### src/rtl/pipe_hazard_ctl_pkg.sv
// Shared pipeline definitions: operand-select encodings used by the hazard
// unit and the ID-stage operand muxes, plus the shadow-stage record.
package pipe_hazard_ctl_pkg;

   localparam logic [1:0] FWD_REG  = 2'b00;
   localparam logic [1:0] FWD_EALU = 2'b01;
   localparam logic [1:0] FWD_MALU = 2'b10;
   localparam logic [1:0] FWD_MMEM = 2'b11;

   localparam logic [15:0] STALLCNT_MAX = 16'hFFFF;

   typedef struct packed {
      logic       wreg;
      logic       m2reg;
      logic [4:0] rn;
   } shadow_t;

   localparam shadow_t SHADOW_BUBBLE = '{wreg: 1'b0, m2reg: 1'b0, rn: 5'd0};

   // True when stage s writes a non-zero register that the D operand r reads.
   function automatic logic src_hit(input shadow_t s, input logic uses, input logic [4:0] r);
      return uses && s.wreg && (s.rn != 5'd0) && (s.rn == r);
   endfunction

endpackage

### src/rtl/pipe_hazard_ctl_if.sv
// D-stage hazard bus between the decode stage (master) and the hazard
// controller (slave).
interface pipe_hazard_ctl_if;

   logic [4:0]  drs;
   logic [4:0]  drt;
   logic        dusers;
   logic        dusert;
   logic        dwreg;
   logic        dm2reg;
   logic [4:0]  drn;
   logic        flush;
   logic [1:0]  fwda;
   logic [1:0]  fwdb;
   logic        stall;
   logic [15:0] stallcnt;

   modport master (
      output drs, drt, dusers, dusert, dwreg, dm2reg, drn, flush,
      input  fwda, fwdb, stall, stallcnt
   );

   modport slave (
      input  drs, drt, dusers, dusert, dwreg, dm2reg, drn, flush,
      output fwda, fwdb, stall, stallcnt
   );

endinterface

### src/rtl/hz_shadow_stage.sv
// One shadow pipeline stage holding the destination info (wreg, m2reg, rn)
// of the instruction in that stage; a bubble loads all zeros.
module hz_shadow_stage
   import pipe_hazard_ctl_pkg::*;
(
   input  logic    clock,
   input  logic    reset,
   input  logic    bubble,
   input  shadow_t d_in,
   output shadow_t q_out
);

   shadow_t info_d;
   shadow_t info_q;

   // Select next stage contents: incoming instruction or a bubble.
   always_comb begin
      info_d = SHADOW_BUBBLE;
      if (bubble) begin
         info_d = SHADOW_BUBBLE;
      end else begin
         info_d = d_in;
      end
   end

   // Stage register with synchronous reset.
   always_ff @(posedge clock) begin
      if (reset) begin
         info_q <= SHADOW_BUBBLE;
      end else begin
         info_q <= info_d;
      end
   end

   assign q_out = info_q;

endmodule

### src/rtl/pipe_hazard_ctl.sv
// Hazard controller: forwarding selects and load-use stall for the D stage,
// computed combinationally from E/M shadow stages, plus a saturating stall
// counter.
module pipe_hazard_ctl
   import pipe_hazard_ctl_pkg::*;
(
   input logic               clock,
   input logic               reset,
   pipe_hazard_ctl_if.slave  hz
);

   shadow_t d_info_s;
   shadow_t e_info_s;
   shadow_t m_info_s;
   logic    e_bubble_s;
   logic    load_use_s;
   logic    stall_s;
   logic [1:0]  fwda_s;
   logic [1:0]  fwdb_s;
   logic [15:0] stallcnt_d;
   logic [15:0] stallcnt_q;

   assign d_info_s = '{wreg: hz.dwreg, m2reg: hz.dm2reg, rn: hz.drn};

   // A stalled or flushed D instruction must not enter E.
   assign e_bubble_s = stall_s | hz.flush;

   hz_shadow_stage u_e_stage (
      .clock  (clock),
      .reset  (reset),
      .bubble (e_bubble_s),
      .d_in   (d_info_s),
      .q_out  (e_info_s)
   );

   hz_shadow_stage u_m_stage (
      .clock  (clock),
      .reset  (reset),
      .bubble (1'b0),
      .d_in   (e_info_s),
      .q_out  (m_info_s)
   );

   // Load-use detection; a flushed D instruction never stalls.
   always_comb begin
      load_use_s = e_info_s.m2reg &&
                   (src_hit(e_info_s, hz.dusers, hz.drs) ||
                    src_hit(e_info_s, hz.dusert, hz.drt));
      stall_s = 1'b0;
      if (hz.flush) begin
         stall_s = 1'b0;
      end else begin
         stall_s = load_use_s;
      end
   end

   // Operand A select: E ALU result beats M, M ALU beats M memory data.
   always_comb begin
      fwda_s = FWD_REG;
      if (src_hit(e_info_s, hz.dusers, hz.drs) && !e_info_s.m2reg) begin
         fwda_s = FWD_EALU;
      end else if (src_hit(m_info_s, hz.dusers, hz.drs) && !m_info_s.m2reg) begin
         fwda_s = FWD_MALU;
      end else if (src_hit(m_info_s, hz.dusers, hz.drs)) begin
         fwda_s = FWD_MMEM;
      end else begin
         fwda_s = FWD_REG;
      end
   end

   // Operand B select, same priority as operand A.
   always_comb begin
      fwdb_s = FWD_REG;
      if (src_hit(e_info_s, hz.dusert, hz.drt) && !e_info_s.m2reg) begin
         fwdb_s = FWD_EALU;
      end else if (src_hit(m_info_s, hz.dusert, hz.drt) && !m_info_s.m2reg) begin
         fwdb_s = FWD_MALU;
      end else if (src_hit(m_info_s, hz.dusert, hz.drt)) begin
         fwdb_s = FWD_MMEM;
      end else begin
         fwdb_s = FWD_REG;
      end
   end

   // Next stall count, saturating at all-ones.
   always_comb begin
      stallcnt_d = stallcnt_q;
      if (stall_s && (stallcnt_q != STALLCNT_MAX)) begin
         stallcnt_d = stallcnt_q + 16'd1;
      end else begin
         stallcnt_d = stallcnt_q;
      end
   end

   // Stall counter register; reset overrides any pending stall.
   always_ff @(posedge clock) begin
      if (reset) begin
         stallcnt_q <= 16'd0;
      end else begin
         stallcnt_q <= stallcnt_d;
      end
   end

   assign hz.fwda     = fwda_s;
   assign hz.fwdb     = fwdb_s;
   assign hz.stall    = stall_s;
   assign hz.stallcnt = stallcnt_q;

endmodule

### src/flat_wrapper.sv
// flat-port wrapper written by rule: the top's interface ports become plain ports
module pipe_hazard_ctl_flat import pipe_hazard_ctl_pkg::*;
  (clock, reset, hz_drs, hz_drt, hz_dusers, hz_dusert, hz_dwreg, hz_dm2reg, hz_drn, hz_flush, hz_fwda, hz_fwdb, hz_stall, hz_stallcnt);
  pipe_hazard_ctl_if hz_i ();
  input logic clock;
  input logic reset;
  input wire logic [$bits(hz_i.drs)-1:0] hz_drs;
  input wire logic [$bits(hz_i.drt)-1:0] hz_drt;
  input wire logic [$bits(hz_i.dusers)-1:0] hz_dusers;
  input wire logic [$bits(hz_i.dusert)-1:0] hz_dusert;
  input wire logic [$bits(hz_i.dwreg)-1:0] hz_dwreg;
  input wire logic [$bits(hz_i.dm2reg)-1:0] hz_dm2reg;
  input wire logic [$bits(hz_i.drn)-1:0] hz_drn;
  input wire logic [$bits(hz_i.flush)-1:0] hz_flush;
  output wire logic [$bits(hz_i.fwda)-1:0] hz_fwda;
  output wire logic [$bits(hz_i.fwdb)-1:0] hz_fwdb;
  output wire logic [$bits(hz_i.stall)-1:0] hz_stall;
  output wire logic [$bits(hz_i.stallcnt)-1:0] hz_stallcnt;
  assign hz_i.drs = hz_drs;
  assign hz_i.drt = hz_drt;
  assign hz_i.dusers = hz_dusers;
  assign hz_i.dusert = hz_dusert;
  assign hz_i.dwreg = hz_dwreg;
  assign hz_i.dm2reg = hz_dm2reg;
  assign hz_i.drn = hz_drn;
  assign hz_i.flush = hz_flush;
  assign hz_fwda = hz_i.fwda;
  assign hz_fwdb = hz_i.fwdb;
  assign hz_stall = hz_i.stall;
  assign hz_stallcnt = hz_i.stallcnt;
  pipe_hazard_ctl u_core (.clock(clock), .reset(reset), .hz(hz_i));
endmodule
### config.mk
export PLATFORM = asap7
export DESIGN_NAME = pipe_hazard_ctl_flat
export DESIGN_NICKNAME = d
export VERILOG_FILES = /design/src/rtl/pipe_hazard_ctl_pkg.sv /design/src/rtl/pipe_hazard_ctl_if.sv /design/src/rtl/hz_shadow_stage.sv /design/src/rtl/pipe_hazard_ctl.sv /design/src/flat_wrapper.sv
export SDC_FILE = /design/constraint.sdc
export NUM_CORES = 1
export LEC_CHECK = 0
export ABC_AREA = 1
export BUFFER_PORTS_ARGS = -buffer_cell BUFx2_ASAP7_75t_R
export CAP_MARGIN = 15
export CORE_MARGIN = 1.5
export CORE_UTILIZATION = 52
export CORNER = BC
export DETAILED_ROUTE_END_ITERATION = 8
export PLACE_DENSITY_LB_ADDON = 0.15
export SETUP_SLACK_MARGIN = 10.0
export SYNTH_ARGS = -nofsm -noshare
export SYNTH_HDL_FRONTEND = slang
export SYNTH_HIERARCHICAL = 1
export SYNTH_MINIMUM_KEEP_SIZE = 0
export SYNTH_SLANG_ARGS = --single-unit
### constraint.sdc
# times in ps, capacitances in fF
create_clock -name clock -period 205 [get_ports clock]
set_input_delay 10.25 -clock clock [delete_from_list [all_inputs] [get_ports clock]]
set_output_delay 10.25 -clock clock [all_outputs]
set_load 2 [all_outputs]
-- Yosys cells after proc, flatten, opt, wreduce, memory -nomap -nowiden
Cells that the tools add are included.
- latch bits: 0
- flip-flop bits (word level): 30
- output and inout port bits: 21
- logic and storage cells: 45
- memories: 0
- ROM bits: 0
- memory bits (writable): 0
- multipliers: 0
- order comparisons: 0
- shift-type cells: 0
- eq/ne operators: 5
- add/subtract/negate cells: 1
- bitwise operators: 1
- reductions and logical operators: 24
- div/mod/pow operators: 0
- mux-type cells: 7
- operator list (operator ; count):
    $eq 5x5->1 ; 4
    $logic_and 1x1->1 ; 18
    $add 16x1->16 const B ; 1
    $ne 16x16->1 const B ; 1
    $mux 2 ; 6
    $reduce_bool 5->1 ; 2
    $logic_not 1->1 ; 2
    $reduce_or 2->1 ; 1
    $logic_or 1x1->1 ; 1
    $mux 1 ; 1
    $or 1x1->1 ; 1

-- Depth between registers and ports, before layout
Gate-level depths: netlist of run 1.
- depth in word-level cells: 8
- depth in mapped cells: 11
- gate-level depth less buffers: 11

-- By module
The synthesis of run 1 kept the hierarchy.
- modules (own cells, without submodules) (module ; sequential area each (um2) ; cells an instance ; area each (um2) ; instances):
    pipe_hazard_ctl ; 4.666 ; 217 ; 26.186 ; 1
    hz_shadow_stage ; 2.041 ; 30 ; 5.220 ; 2

-- Worst setup path after synthesis of run 1
Ideal clock, no wire load.
- path type: flip-flop to flip-flop
- start: reg u_core.u_e_stage.info_q (netlist bit u_core/u_e_stage/q_out[1])
- end: reg u_core.u_e_stage.info_q (netlist bit u_core/u_e_stage/q_out[0])
- cell stages (with the launch flop): 11
- path slack: -25.8 ps
- library setup time: 15.2 ps
- arrival time: 215.5 ps
- path through: DFFHQNx1 INVx1 XOR2x1 NOR2x1 NAND2x2 NOR2x2 OAI21x1 BUFx3 NAND2x1 BUFx12f NOR3x2
- longest elaborated chain between the ends: 8
- ends and longest elaborated chain (element ; RTL line ; source):
    from (decl) ; hz_shadow_stage.sv:14 ; shadow_t info_q;
    from (signal assigned) ; hz_shadow_stage.sv:31 ; info_q <= info_d;
    $reduce_bool 5->1 ; pipe_hazard_ctl_pkg.sv:22 ; return uses && s.wreg && (s.rn != 5'd0) && (s.rn == r);
    $logic_and 1x1->1 (2 in a row) ; pipe_hazard_ctl_pkg.sv:22 ;
    $logic_or 1x1->1 (*) ; pipe_hazard_ctl.sv:47 ; (src_hit(e_info_s, hz.dusers, hz.drs) ||
    $logic_and 1x1->1 (*) ; pipe_hazard_ctl.sv:46 ; load_use_s = e_info_s.m2reg &&
    $mux 1 (*) ; pipe_hazard_ctl.sv:50 ; if (hz.flush) begin
    $or 1x1->1 (*) ; pipe_hazard_ctl.sv:26 ; assign e_bubble_s = stall_s | hz.flush;
    net u_core.e_bubble_s ; pipe_hazard_ctl.sv:15 ; logic e_bubble_s;
    $reduce_or 2->1 (no source line) (*) ; n/a ;
The timed path passes the listed nets; every way through them passes the cells marked *.
A chain may end at the register's enable or synchronous reset.

-- Worst setup path after layout of run 1
- start: reg u_core.u_e_stage.info_q (netlist bit u_core/u_e_stage/q_out[1])
- end: reg u_core.stallcnt_q[7] (netlist: u_core/hz.stallcnt[7])
- longest elaborated chain between the ends: 7
- ends and longest elaborated chain (element ; RTL line ; source):
    $reduce_bool 5->1 ; pipe_hazard_ctl_pkg.sv:22 ;
    $logic_and 1x1->1 (2 in a row) ; pipe_hazard_ctl_pkg.sv:22 ;
    $logic_or 1x1->1 (*) ; pipe_hazard_ctl.sv:47 ;
    $logic_and 1x1->1 (*) ; pipe_hazard_ctl.sv:46 ;
    $mux 1 (*) ; pipe_hazard_ctl.sv:50 ;
    $logic_and 1x1->1 (*) ; pipe_hazard_ctl.sv:88 ; if (stall_s && (stallcnt_q != STALLCNT_MAX)) begin
    to (signal assigned) ; pipe_hazard_ctl.sv:100 ; stallcnt_q <= stallcnt_d;
    to (decl) ; pipe_hazard_ctl.sv:21 ; logic [15:0] stallcnt_q;
Every way passes the cells marked *; elsewhere a longest branch is shown, timed or not.

==> results of run 1 <==
[stage by stage]
stage / hold slack [ps] / setup WS [ps] / cells / instance area (um^2)
global placement: 31.99 / -0.1412 / 385 / 41.80
detailed placement: 31.98 / -1.398 / 385 / 41.80
global route: 0.3787 / -8.744 / 417 / 45.72
finish: 1.769 / -0.1218 / 417 / 45.72
floorplan: 19.24 / -6.738 / 277 / 37.02
CTS: 0.3352 / -1.437 / 405 / 44.54
[kinds of logic after synthesis]
family                 Yosys count  synth area share, %
flip-flops                      30                23.89
buffers and inverters           69                11.78
XOR/XNOR                        29                12.94
other                            1               0.1194
AO/OA/AOI/OAI                   45                14.09
AND/OR/NAND/NOR                103                37.18
[layer usage]
| layer | part of all wire, % | up-vias | GRT usage (%) |
|---|---|---|---|
| M7 | 0 | - | 0 |
| M3 | 45 | 96 | 11.12 |
| M6 | 0 | 0 | 0 |
| M2 | 43 | 1244 | 15.01 |
| M4 | 7.3 | 28 | 2.063 |
| M5 | 4.2 | 0 | 2.100 |
| M1 | - | 971 | - |
[registers in the layout, indices dropped and copies added, names as in the netlist]
signal,flops
u_core/u_m_stage/q_out,7
u_core/u_e_stage/q_out,7
u_core/hz.stallcnt,16
[cells in the final DEF (no fill, tap or decap), types with 13 or more instances in the layout]
| cell type | Yosys | layout |
|---|---|---|
| BUFx2 | 2 | 49 |
| INVx1 | 56 | 47 |
| DFFHQNx1 | 30 | 29 |
| NOR2x1 | 28 | 26 |
| BUFx3 | 2 | 24 |
| NAND2x1 | 29 | 23 |
| NAND2x2 | 12 | 18 |
| AOI21x1 | 18 | 18 |
| OAI21x1 | 16 | 16 |
| NOR3x2 | 15 | 15 |
| BUFx6f | 0 | 13 |
| XOR2x2 | 13 | 13 |
[report_power, final]
group / switching, W / internal (W)
combinational: 0.0000547 / 0.0000432
clock: 0.0000863 / 0.000142
sequential: 0.00000129 / 0.000222
total: 0.000142 / 0.000407
[timing repair]
action,in CTS,in global routing
gates resized for setup,19,1
hold buffers,7,0
setup buffers,4,12
gates cloned,1,0
hold endpoints to repair,7,0
setup endpoints to repair,21,27
pin swaps,10,17
[worst max-delay path: stages (launching register included)]
cell      delay [ps]
DFFHQNx1          41
INVx2             17
NOR2x1            15
NAND3x1           18
NAND2x1           12
NOR2x2            10
OAI21x1           21
NOR2x2            15
BUFx6f            20
NAND2x2            8
AOI21x1            9
[cell type report]
type                            instances  area, um^2  area share [%]
Clock buffer                            8       1.152           2.519
Inverter                               60       2.829           6.186
Multi-Input combinational cell        177       23.98           52.46
Sequential cell                        30       8.763           19.16
Tap cell                               60       1.750           3.827
Tie cell                                1     0.04374         0.09566
Timing Repair Buffer                   81       7.203           15.75
[worst max-delay path by stage]
stage                                         start                        end  slack, ps  cells past startpoint
after floorplan           u_core/u_e_stage/q_out[3]  u_core/u_e_stage/q_out[0]         -7                     10
after global placement    u_core/u_e_stage/q_out[3]      u_core/hz.stallcnt[5]       -0.1                     10
after detailed placement  u_core/u_e_stage/q_out[3]      u_core/hz.stallcnt[5]         -1                     10
after CTS                 u_core/u_e_stage/q_out[2]                   hz_stall         -1                      8
after global routing      u_core/u_e_stage/q_out[2]                   hz_stall         -9                      8
final                     u_core/u_e_stage/q_out[1]      u_core/hz.stallcnt[7]       -0.1                     10
==> results.md, run 1 <==
- Worst endpoint data arrival time: 230 ps
- Hold Path Stages: 2
- GPL Wtd Cong: 0.5230
- Worst-case reg-to-reg path depth: 10
- Total die area: 129.8 um^2
- Power per cell area: 12010 nW/um^2
- Area leader, netlist: DFFHQNx1
- RSZ-0062 raised after global routing: true
- CP Max Fanout: 7
- Via count: 2339
- Critical Path RT: 230 ps
- Setup_tns: -0.1218 ps
- Primary FF master, synth: DFFHQNx1
- Seq cells post-synth: 30
- Syn Nets: 299
- Wl on M2: 260 um
- Cells after synthesis: 277
- Max-slew violations: 0
- R2R Setup Slk: -0.1 ps
- Total power: 0.0005492 W
- Hold Fails Final Rpt: 0
- Clock sinks: 30
- R2r startpoint: u_core/u_e_stage/q_out[1]
- GRT Util Overall: 6.184%
- Detailed Place HPWL: 482.3 um
- CTS tree: built
- Vias per Instance: 5.609
- Avg Cell Area, Syn: 0.1322 um^2
- Commonest cells post-synth: INVx1 (56), DFFHQNx1 (30), NAND2x1 (29)
- Worst slew pin tran: 80.95 ps
- Io pins: 43
- Port bufs: 42
- Die Ht: 11.39 um
- Util after Layout: 67.44%
- Async SR Flop Fraction: 0%
- Maximum clock rate: 4875 MHz
- NumNets Final: 378
- Total gr overflow: 0
- Core area: 67.80 um^2
- Remaining routing DRC violations: 0
- Startpoint types: register
- Rel. slew slack: 74.70%
- Layout area overhead: 24.84%
- Pleak: 30.92 nW
- Clk Latency, worst-skew pair: 38 ps
- M3 WL: 268 um
- Final worst-path cycle share: 100.1%
- Post-synthesis sequential area ratio: 23.89%
- Antenna fix cells: 0
- Die Wd: 11.39 um
- Worst-case clock skew: 2.995 ps
- Setup ws final: -0.1218 ps
- Final antenna-violating net count: 0
- Clock transition at the registers of the reported paths: 24 ps
- TritonCTS Buffers: 5
- Total of warnings raised by yosys: 35
- Most common cell in the synthesized netlist: INVx1
- Setup CP Type: register to register
- Starting density of the core: 54.02%
- Worst min-delay path class: input port to register
- Fin crit period: 205.1 ps
- Setup violations, final: 1
- H-tree depth: 2
- Status: complete, but fails checks
- Filler instances: 389
- Rows: 30
- Largest net degree at the start of global routing: 19
- WHS Endpoint: u_core/hz.stallcnt[3]
- CP endpoint kind: register
- Vias in the first global route: 2256
- DR WL/cell: 1.436 um
- Area contributors post-synth: DFFHQNx1 (24%), NOR3x2 (12%), NAND2x1 (6.9%), INVx1 (6.7%), NOR2x1 (6.7%)
- M4 wire len: 44 um
- Drt total wl: 599 um
- Yosys cell types: 30
- Max VDD drop: 5.023 mV
- Root Buffer: BUFx2
- HP Start: reset
- Share of layout cells above drive strength 1: 49.58%
- Top-area cell type share of the netlist area: 23.89%
- Drt pass-1 iters: 3
- Mapped cell area: 36.63 um^2
- DR iter-0 viols: 27
- First-pass GRT wire length: 1007 um
- Clk buf depth: 2
- Failing checks: setup timing
- End of the worst register-to-register path: u_core/hz.stallcnt[7]
- Maxcap violations: 0
No activity file was read; power rests on OpenSTA's default activity.
==> run 2: changes to the inputs <==
--- a/config.mk
+++ b/config.mk
@@ -9,7 +9,7 @@
 export BUFFER_PORTS_ARGS = -buffer_cell BUFx2_ASAP7_75t_R
 export CAP_MARGIN = 15
 export CORE_MARGIN = 1.5
-export CORE_UTILIZATION = 52
+export CORE_UTILIZATION = 40
 export CORNER = BC
 export DETAILED_ROUTE_END_ITERATION = 8
 export PLACE_DENSITY_LB_ADDON = 0.15
==> run 2 against run 1 <==
  * The run now ends clean
  * Combinational power down 3.0%
  * Clock-buffer cell count down 1
  * Worst hold slack worse by 0.96 ps
  * Fmax up 3.1%
  * Setup slack better by 6.1 ps
  * Sequential share of layout area up 0.66 points
  * Global-route usage down 1.4 points
  * Highest routed layer unchanged
==> results.md, run 2 (synthesized netlist as in run 1, its figures left out) <==
- H-tree depth: 2 (unchanged)
- Maximum clock rate: 5026 MHz (+3.1%)
- Worst slew pin tran: 76.52 ps (-4.434 ps)
- Rel. slew slack: 76.09% (+1.4 points)
- Final antenna-violating net count: 0 (unchanged)
- GPL Wtd Cong: 0.5287 (+1.1%)
- Critical Path RT: 231 ps (about the same)
- Setup_tns: 0 ps (+0.1218 ps)
- Io pins: 43 (unchanged)
- Port bufs: 42 (unchanged)
- Largest net degree at the start of global routing: 18 (-1)
- Share of layout cells above drive strength 1: 47.13% (-2.5 points)
- Vias in the first global route: 2257 (+0.044%)
- Most common cell after layout, fill and taps aside: BUFx2
- Status: complete, no violations
- Total die area: 158.0 um^2 (+22%)
- Clk Latency, worst-skew pair: 36 ps (-2 ps)
- DR iter-0 viols: 19 (-30%)
- Via count: 2196 (-6.1%)
- Switch share: 29.28% (+3.4 points)
- Worst-case clock skew: 2.651 ps (-0.3446 ps)
- Combinational Power Share: 21.8% (+4.0 points)
- First-pass GRT wire length: 1018 um (+1.1%)
- Dpl cell area: 41.80 um^2 (unchanged)
- Internal power component: 0.0003080 W (-24%)
- Max VDD drop: 2.633 mV (-48%)
- Total gr overflow: 0 (unchanged)
- Root Buffer: BUFx2
- Filler instances: 494 (+27%)
- Vias per Instance: 5.279 (-5.9%)
- Hold Path Stages: 2 (unchanged)
- Die Ht: 12.57 um (+10%)
- NumNets Final: 370 (-2.1%)
- R2r startpoint: u_core/u_e_stage/q_out[3]
- Drt pass-1 iters: 2 (-1)
- CP Max Fanout: 5 (-2)
- Startpoint types: register
- Hold Fails Final Rpt: 0 (unchanged)
- CTS tree: built
- GRT Util Overall: 4.817% (-1.4 points)
- Clock power share: 26.9% (-15 points)
- Setup violations, final: 0 (-1)
- Die Wd: 12.57 um (+10%)
- Clock transition at the registers of the reported paths: 20 ps (-3 ps)
- R2R Setup Slk: 6 ps (+6 ps)
- Fin crit period: 199.0 ps (-6.147 ps)
- Layout area overhead: 20.70%
- DR WL/cell: 1.435 um (about the same)
- CP endpoint kind: register
- Detailed Place HPWL: 504 um (+4.5%)
- Worst endpoint data arrival time: 225 ps (-6 ps)
- Setup CP Type: register to register
- Drt total wl: 597 um (-0.33%)
- Starting density of the core: 41.98% (-12 points)
- Pleak: 29.13 nW (-5.8%)
- Most frequent cells in the layout: BUFx2 (51), INVx1 (48), DFFHQNx1 (29)
- TritonCTS Buffers: 5 (unchanged)
- Total net switching power: 0.0001275 W (-10%)
- Power per cell area: 9851 nW/um^2 (-18%)
- Antenna fix cells: 0 (unchanged)
- Maxcap violations: 0 (unchanged)
- Core area: 87.25 um^2 (+29%)
- Number of flip-flops in the largest register: 16 (unchanged)
- Rows: 34 (+13%)
- Remaining routing DRC violations: 0 (unchanged)
- Fin area: 44.21 um^2 (-3.3%)
- Worst min-delay path class: input port to register
- HP Start: reset
- Clk buf depth: 2 (unchanged)
- Worst-case reg-to-reg path depth: 10 (unchanged)
- Clock sinks: 30 (unchanged)
- RSZ-0062 raised after global routing: true
- Max-slew violations: 0 (unchanged)
- End of the worst register-to-register path: u_core/u_e_stage/q_out[4]
- Final worst-path cycle share: 97.06% (-3.0 points)
- WHS Endpoint: u_core/hz.stallcnt[1]
- Sequential fraction of design power: 51.3% (+11 points)
run 2: cell count changes in the layout (fill, tap and decap cells not counted), moves of 2 or more:
cell,before,now
NAND2x1,23,27
NAND2x2,18,14
BUFx3,24,22
BUFx6f,13,6
INVx2,12,10
BUFx2,49,51
run 2: how the worst max path moves through the flow:
stage                         startpoint  depth (start not counted)                   endpoint  slack, ps
2_1_floorplan  u_core/u_e_stage/q_out[3]                         10  u_core/u_e_stage/q_out[0]         -7
3_3_place_gp   u_core/u_e_stage/q_out[3]                         10  u_core/u_e_stage/q_out[6]          4
3_5_place_dp   u_core/u_e_stage/q_out[3]                         10  u_core/u_e_stage/q_out[6]          4
4_1_cts        u_core/u_e_stage/q_out[1]                          7                   hz_stall          3
5_1_grt        u_core/u_e_stage/q_out[3]                         10  u_core/u_e_stage/q_out[4]         -2
6_report       u_core/u_e_stage/q_out[3]                         10  u_core/u_e_stage/q_out[4]          6
run 2: stage by stage:
step	hold WS (ps)	utilization, %	total power, W	instances	setup slack (ps)
3_5_place_dp	32.36	47.91	0.0003235	391	4.172
6_report	0.8049	50.67	0.0004355	416	6.025
3_3_place_gp	32.18	47.91	0.0003232	391	4.442
4_1_cts	1.312	49.92	0.0004389	410	2.949
5_1_grt	0.02191	50.67	0.0004492	416	-2.475
2_1_floorplan	19.24	-	0.0003117	277	-6.738
run 2: layout make-up:
class	count	area, um^2	area share (%)
clock buffers	7	0.5103	1.154
inverters	60	2.829	6.398
multi-input cells	177	23.81	53.86
flip-flops and latches	30	8.763	19.82
well taps	68	1.983	4.485
tie cells	1	0.04374	0.09894
repair buffers	73	6.269	14.18
run 2: power groups by stage:
| stage | sequential (W) | clock, W | combinational (W) |
|---|---|---|---|
| after CTS | 0.000223 | 0.000120 | 0.0000952 |
| final | 0.000223 | 0.000117 | 0.0000950 |
| after global routing | 0.000223 | 0.000126 | 0.0000996 |
| after detailed placement | 0.000232 | 0 | 0.0000915 |
| after floorplan | 0.000232 | 0 | 0.0000798 |
| after global placement | 0.000232 | 0 | 0.0000912 |
run 2: critical path: stages (launching register included):
cell      delay [ps]
DFFHQNx1          41
INVx2             15
XNOR2x1           20
AND2x2            17
NAND2x1            8
NOR2x1            11
OAI21x1           19
BUFx6f            19
NAND2x2            7
BUFx6f            17
NOR3x2             9
run 2: what timing repair did:
action | in CTS | in global routing
hold endpoints to repair | 7 | 0
hold buffers | 7 | 0
endpoints found under the setup margin | 24 | 27
setup buffers | 5 | 6
gates resized for setup | 8 | 6
pin swaps | 12 | 23
run 2: layer usage:
| metal | vias up | wire length, um | GRT usage [%] |
|---|---|---|---|
| M7 | - | 0 | 0 |
| M6 | 0 | 0 | 0 |
| M5 | 0 | 27 | 1.740 |
| M4 | 26 | 35 | 1.694 |
| M3 | 72 | 266 | 8.704 |
| M2 | 1143 | 268 | 11.41 |
| M1 | 955 | - | - |
==> run 3: changes to the inputs <==
--- a/config.mk
+++ b/config.mk
@@ -12,6 +12,7 @@
 export CORE_UTILIZATION = 40
 export CORNER = BC
 export DETAILED_ROUTE_END_ITERATION = 8
+export MAX_ROUTING_LAYER = M5
 export PLACE_DENSITY_LB_ADDON = 0.15
 export SETUP_SLACK_MARGIN = 10.0
 export SYNTH_ARGS = -nofsm -noshare
==> run 3 against run 2 <==
  * Setup slack worse by 2.6 ps
  * Critical path type unchanged
  * Clock skew is 0.27 ps higher
  * Highest routed layer unchanged
  * Register-to-register slack lost 3 ps
  * Die area unchanged
  * Critical path depth did not move
  * Critical endpoint unchanged
==> results.md, run 3 (synthesized netlist as in run 1, its figures left out) <==
- Status: complete, no violations
- M3 WL: 271 um (+1.9%)
- Finished Layout Cells: 418 (+0.48%)
- Clock transition at the registers of the reported paths: 19 ps (-2 ps)
- H-tree depth: 2 (unchanged)
- Io pins: 43 (unchanged)
- Layout area overhead: 21.58%
- Maxcap violations: 0 (unchanged)
- Setup violations, final: 0 (unchanged)
- M4 wire len: 32 um (-8.6%)
- Detailed Place HPWL: 509.5 um (+1.1%)
- Via count: 2242 (+2.1%)
- Clk Latency, worst-skew pair: 37 ps (about the same)
- Max stage delay on crit path: 39 ps (about the same)
- Die Ht: 12.57 um (unchanged)
- Core area: 87.25 um^2 (unchanged)
- Number of flip-flops in the largest register: 16 (unchanged)
- NumNets Final: 372 (+0.54%)
- Crit-path cells: INVx2, XOR2x2, NOR2x2, NAND2x2, NOR2x2, OAI21x1, BUFx6f, NAND2x2, BUFx6f, NOR3x2
- Rows: 34 (unchanged)
- Flip-flop and latch area: 8.763 um^2 (unchanged)
- Total gr overflow: 0 (unchanged)
- Port bufs: 42 (unchanged)
- Placed cell count: 391 (unchanged)
- Power per cell area: 9824 nW/um^2 (-0.27%)
- GRT Util Overall: 6.593% (+1.8 points)
- Startpoint types: register
- Antenna fix cells: 0 (unchanged)
- First-pass GRT wire length: 1053 um (+3.4%)
- CP Max Fanout: 5 (unchanged)
- Filler instances: 505 (+2.2%)
- Most frequent cells in the layout: BUFx2 (52), INVx1 (49), DFFHQNx1 (29)
- Fin crit period: 201.5 ps (+2.561 ps)
- Clk buf depth: 2 (unchanged)
- RSZ-0062 raised after global routing: true
- CTS tree: built
- Vias in the first global route: 2311 (+2.4%)
- Total die area: 158.0 um^2 (unchanged)
- Remaining routing DRC violations: 0 (unchanged)
- Starting density of the core: 41.98% (unchanged)
- Largest net degree at the start of global routing: 18 (unchanged)
- CP endpoint kind: register
- Vias per Instance: 5.364 (+1.6%)
- Share of layout cells above drive strength 1: 47.14% (about the same)
- Worst-case clock skew: 2.919 ps (+0.2679 ps)
- Max VDD drop: 2.550 mV (-3.2%)
- GPL Wtd Cong: 0.5625 (+6.4%)
- Max-slew violations: 0 (unchanged)
- Most common cell after layout, fill and taps aside: BUFx2
- Worst slew pin tran: 76.52 ps (-0.0001678 ps)
- Setup CP Type: register to register
- Final antenna-violating net count: 0 (unchanged)
- Hold Fails Final Rpt: 0 (unchanged)
- Clock sinks: 30 (unchanged)
- Pleak: 29.71 nW (+2.0%)
- Maximum clock rate: 4962 MHz (-1.3%)
- R2R Setup Slk: 3 ps (-3 ps)
- DR iter-0 viols: 28 (+9)
- DR WL/cell: 1.478 um (+3.0%)
- Root Buffer: BUFx2
- Worst min-delay path class: input port to register
- Worst endpoint data arrival time: 228 ps (+3 ps)
- Drt pass-1 iters: 3 (+1)
- Final worst-path cycle share: 98.31% (+1.2 points)
- Multi-input gate area: 23.77 um^2 (-0.18%)
- CP max-delay cell: DFFHQNx1
- Drt total wl: 618 um (+3.5%)
- Setup_tns: 0 ps (unchanged)
- TritonCTS Buffers: 5 (unchanged)
- Wl on M2: 278 um (+3.7%)
- Die Wd: 12.57 um (unchanged)
- Rel. slew slack: 76.09% (unchanged)
- Critical Path RT: 231 ps (about the same)
run 3: cell count changes in the layout (fill, tap and decap cells not counted), sizes merged:
cell	before	now
BUF	80	82
run 3: metrics by stage:
stage | total power (W) | hold slack (ps) | cell area [um^2] | util, % | setup slack [ps]
final | 0.0004374 | 3.818 | 44.53 | 51.04 | 3.464
after global routing | 0.0004509 | 2.066 | 44.53 | 51.04 | -3.750
after CTS | 0.0004393 | 0.7307 | 43.81 | 50.22 | 2.474
after detailed placement | 0.0003234 | 32.12 | 41.80 | 47.91 | 4.183
after global placement | 0.0003232 | 32.16 | 41.80 | 47.91 | 4.309
after floorplan | 0.0003117 | 19.24 | 37.02 | - | -6.738
run 3: final timing paths:
kind	from	to	depth (start not counted)
hold reg to reg	u_core/hz.stallcnt[13]	u_core/hz.stallcnt[13]	2
hold / removal	hz_dwreg	u_core/u_e_stage/q_out[6]	4
setup / recovery	u_core/u_e_stage/q_out[2]	u_core/u_e_stage/q_out[4]	10
setup reg to reg	u_core/u_e_stage/q_out[2]	u_core/u_e_stage/q_out[4]	10
run 3: critical path, delay by kind of cell, from the launching register on:
family | cells | cell delay [ps]
XOR/XNOR | 1 | 31
buffers and inverters | 3 | 54
flip-flops | 1 | 39
AO/OA/AOI/OAI | 1 | 16
AND/OR/NAND/NOR | 5 | 46
run 3: report_power, final:
| group | switching, W | internal (W) |
|---|---|---|
| clock | 0.0000725 | 0.0000452 |
| combinational | 0.0000546 | 0.0000417 |
| sequential | 0.00000121 | 0.000222 |
run 3: final cells by class:
cell class / instances / share of cell area (%)
Tap cell: 68 / 4.453
Multi-Input combinational cell: 177 / 53.37
Sequential cell: 30 / 19.68
Tie cell: 1 / 0.09823
Clock buffer: 7 / 1.146
Timing Repair Buffer: 75 / 14.96
Inverter: 60 / 6.287
run 3: layer usage:
layer	track usage (%)	up-vias	part of all wire (%)
M7	-	-	0
M1	-	959	-
M2	11.85	1182	45
M5	2.269	0	5.5
M4	1.620	26	5.2
M3	9.135	75	44
M6	-	0	0
run 3: what timing repair did:
| action | CTS | global route |
|---|---|---|
| endpoints found under the hold margin | 7 | 1 |
| hold buffers | 7 | 1 |
| resized for setup | 9 | 6 |
| pin swaps | 6 | 20 |
| setup endpoints to repair | 24 | 27 |
| cloned | 1 | 0 |
| setup buffers | 6 | 5 |
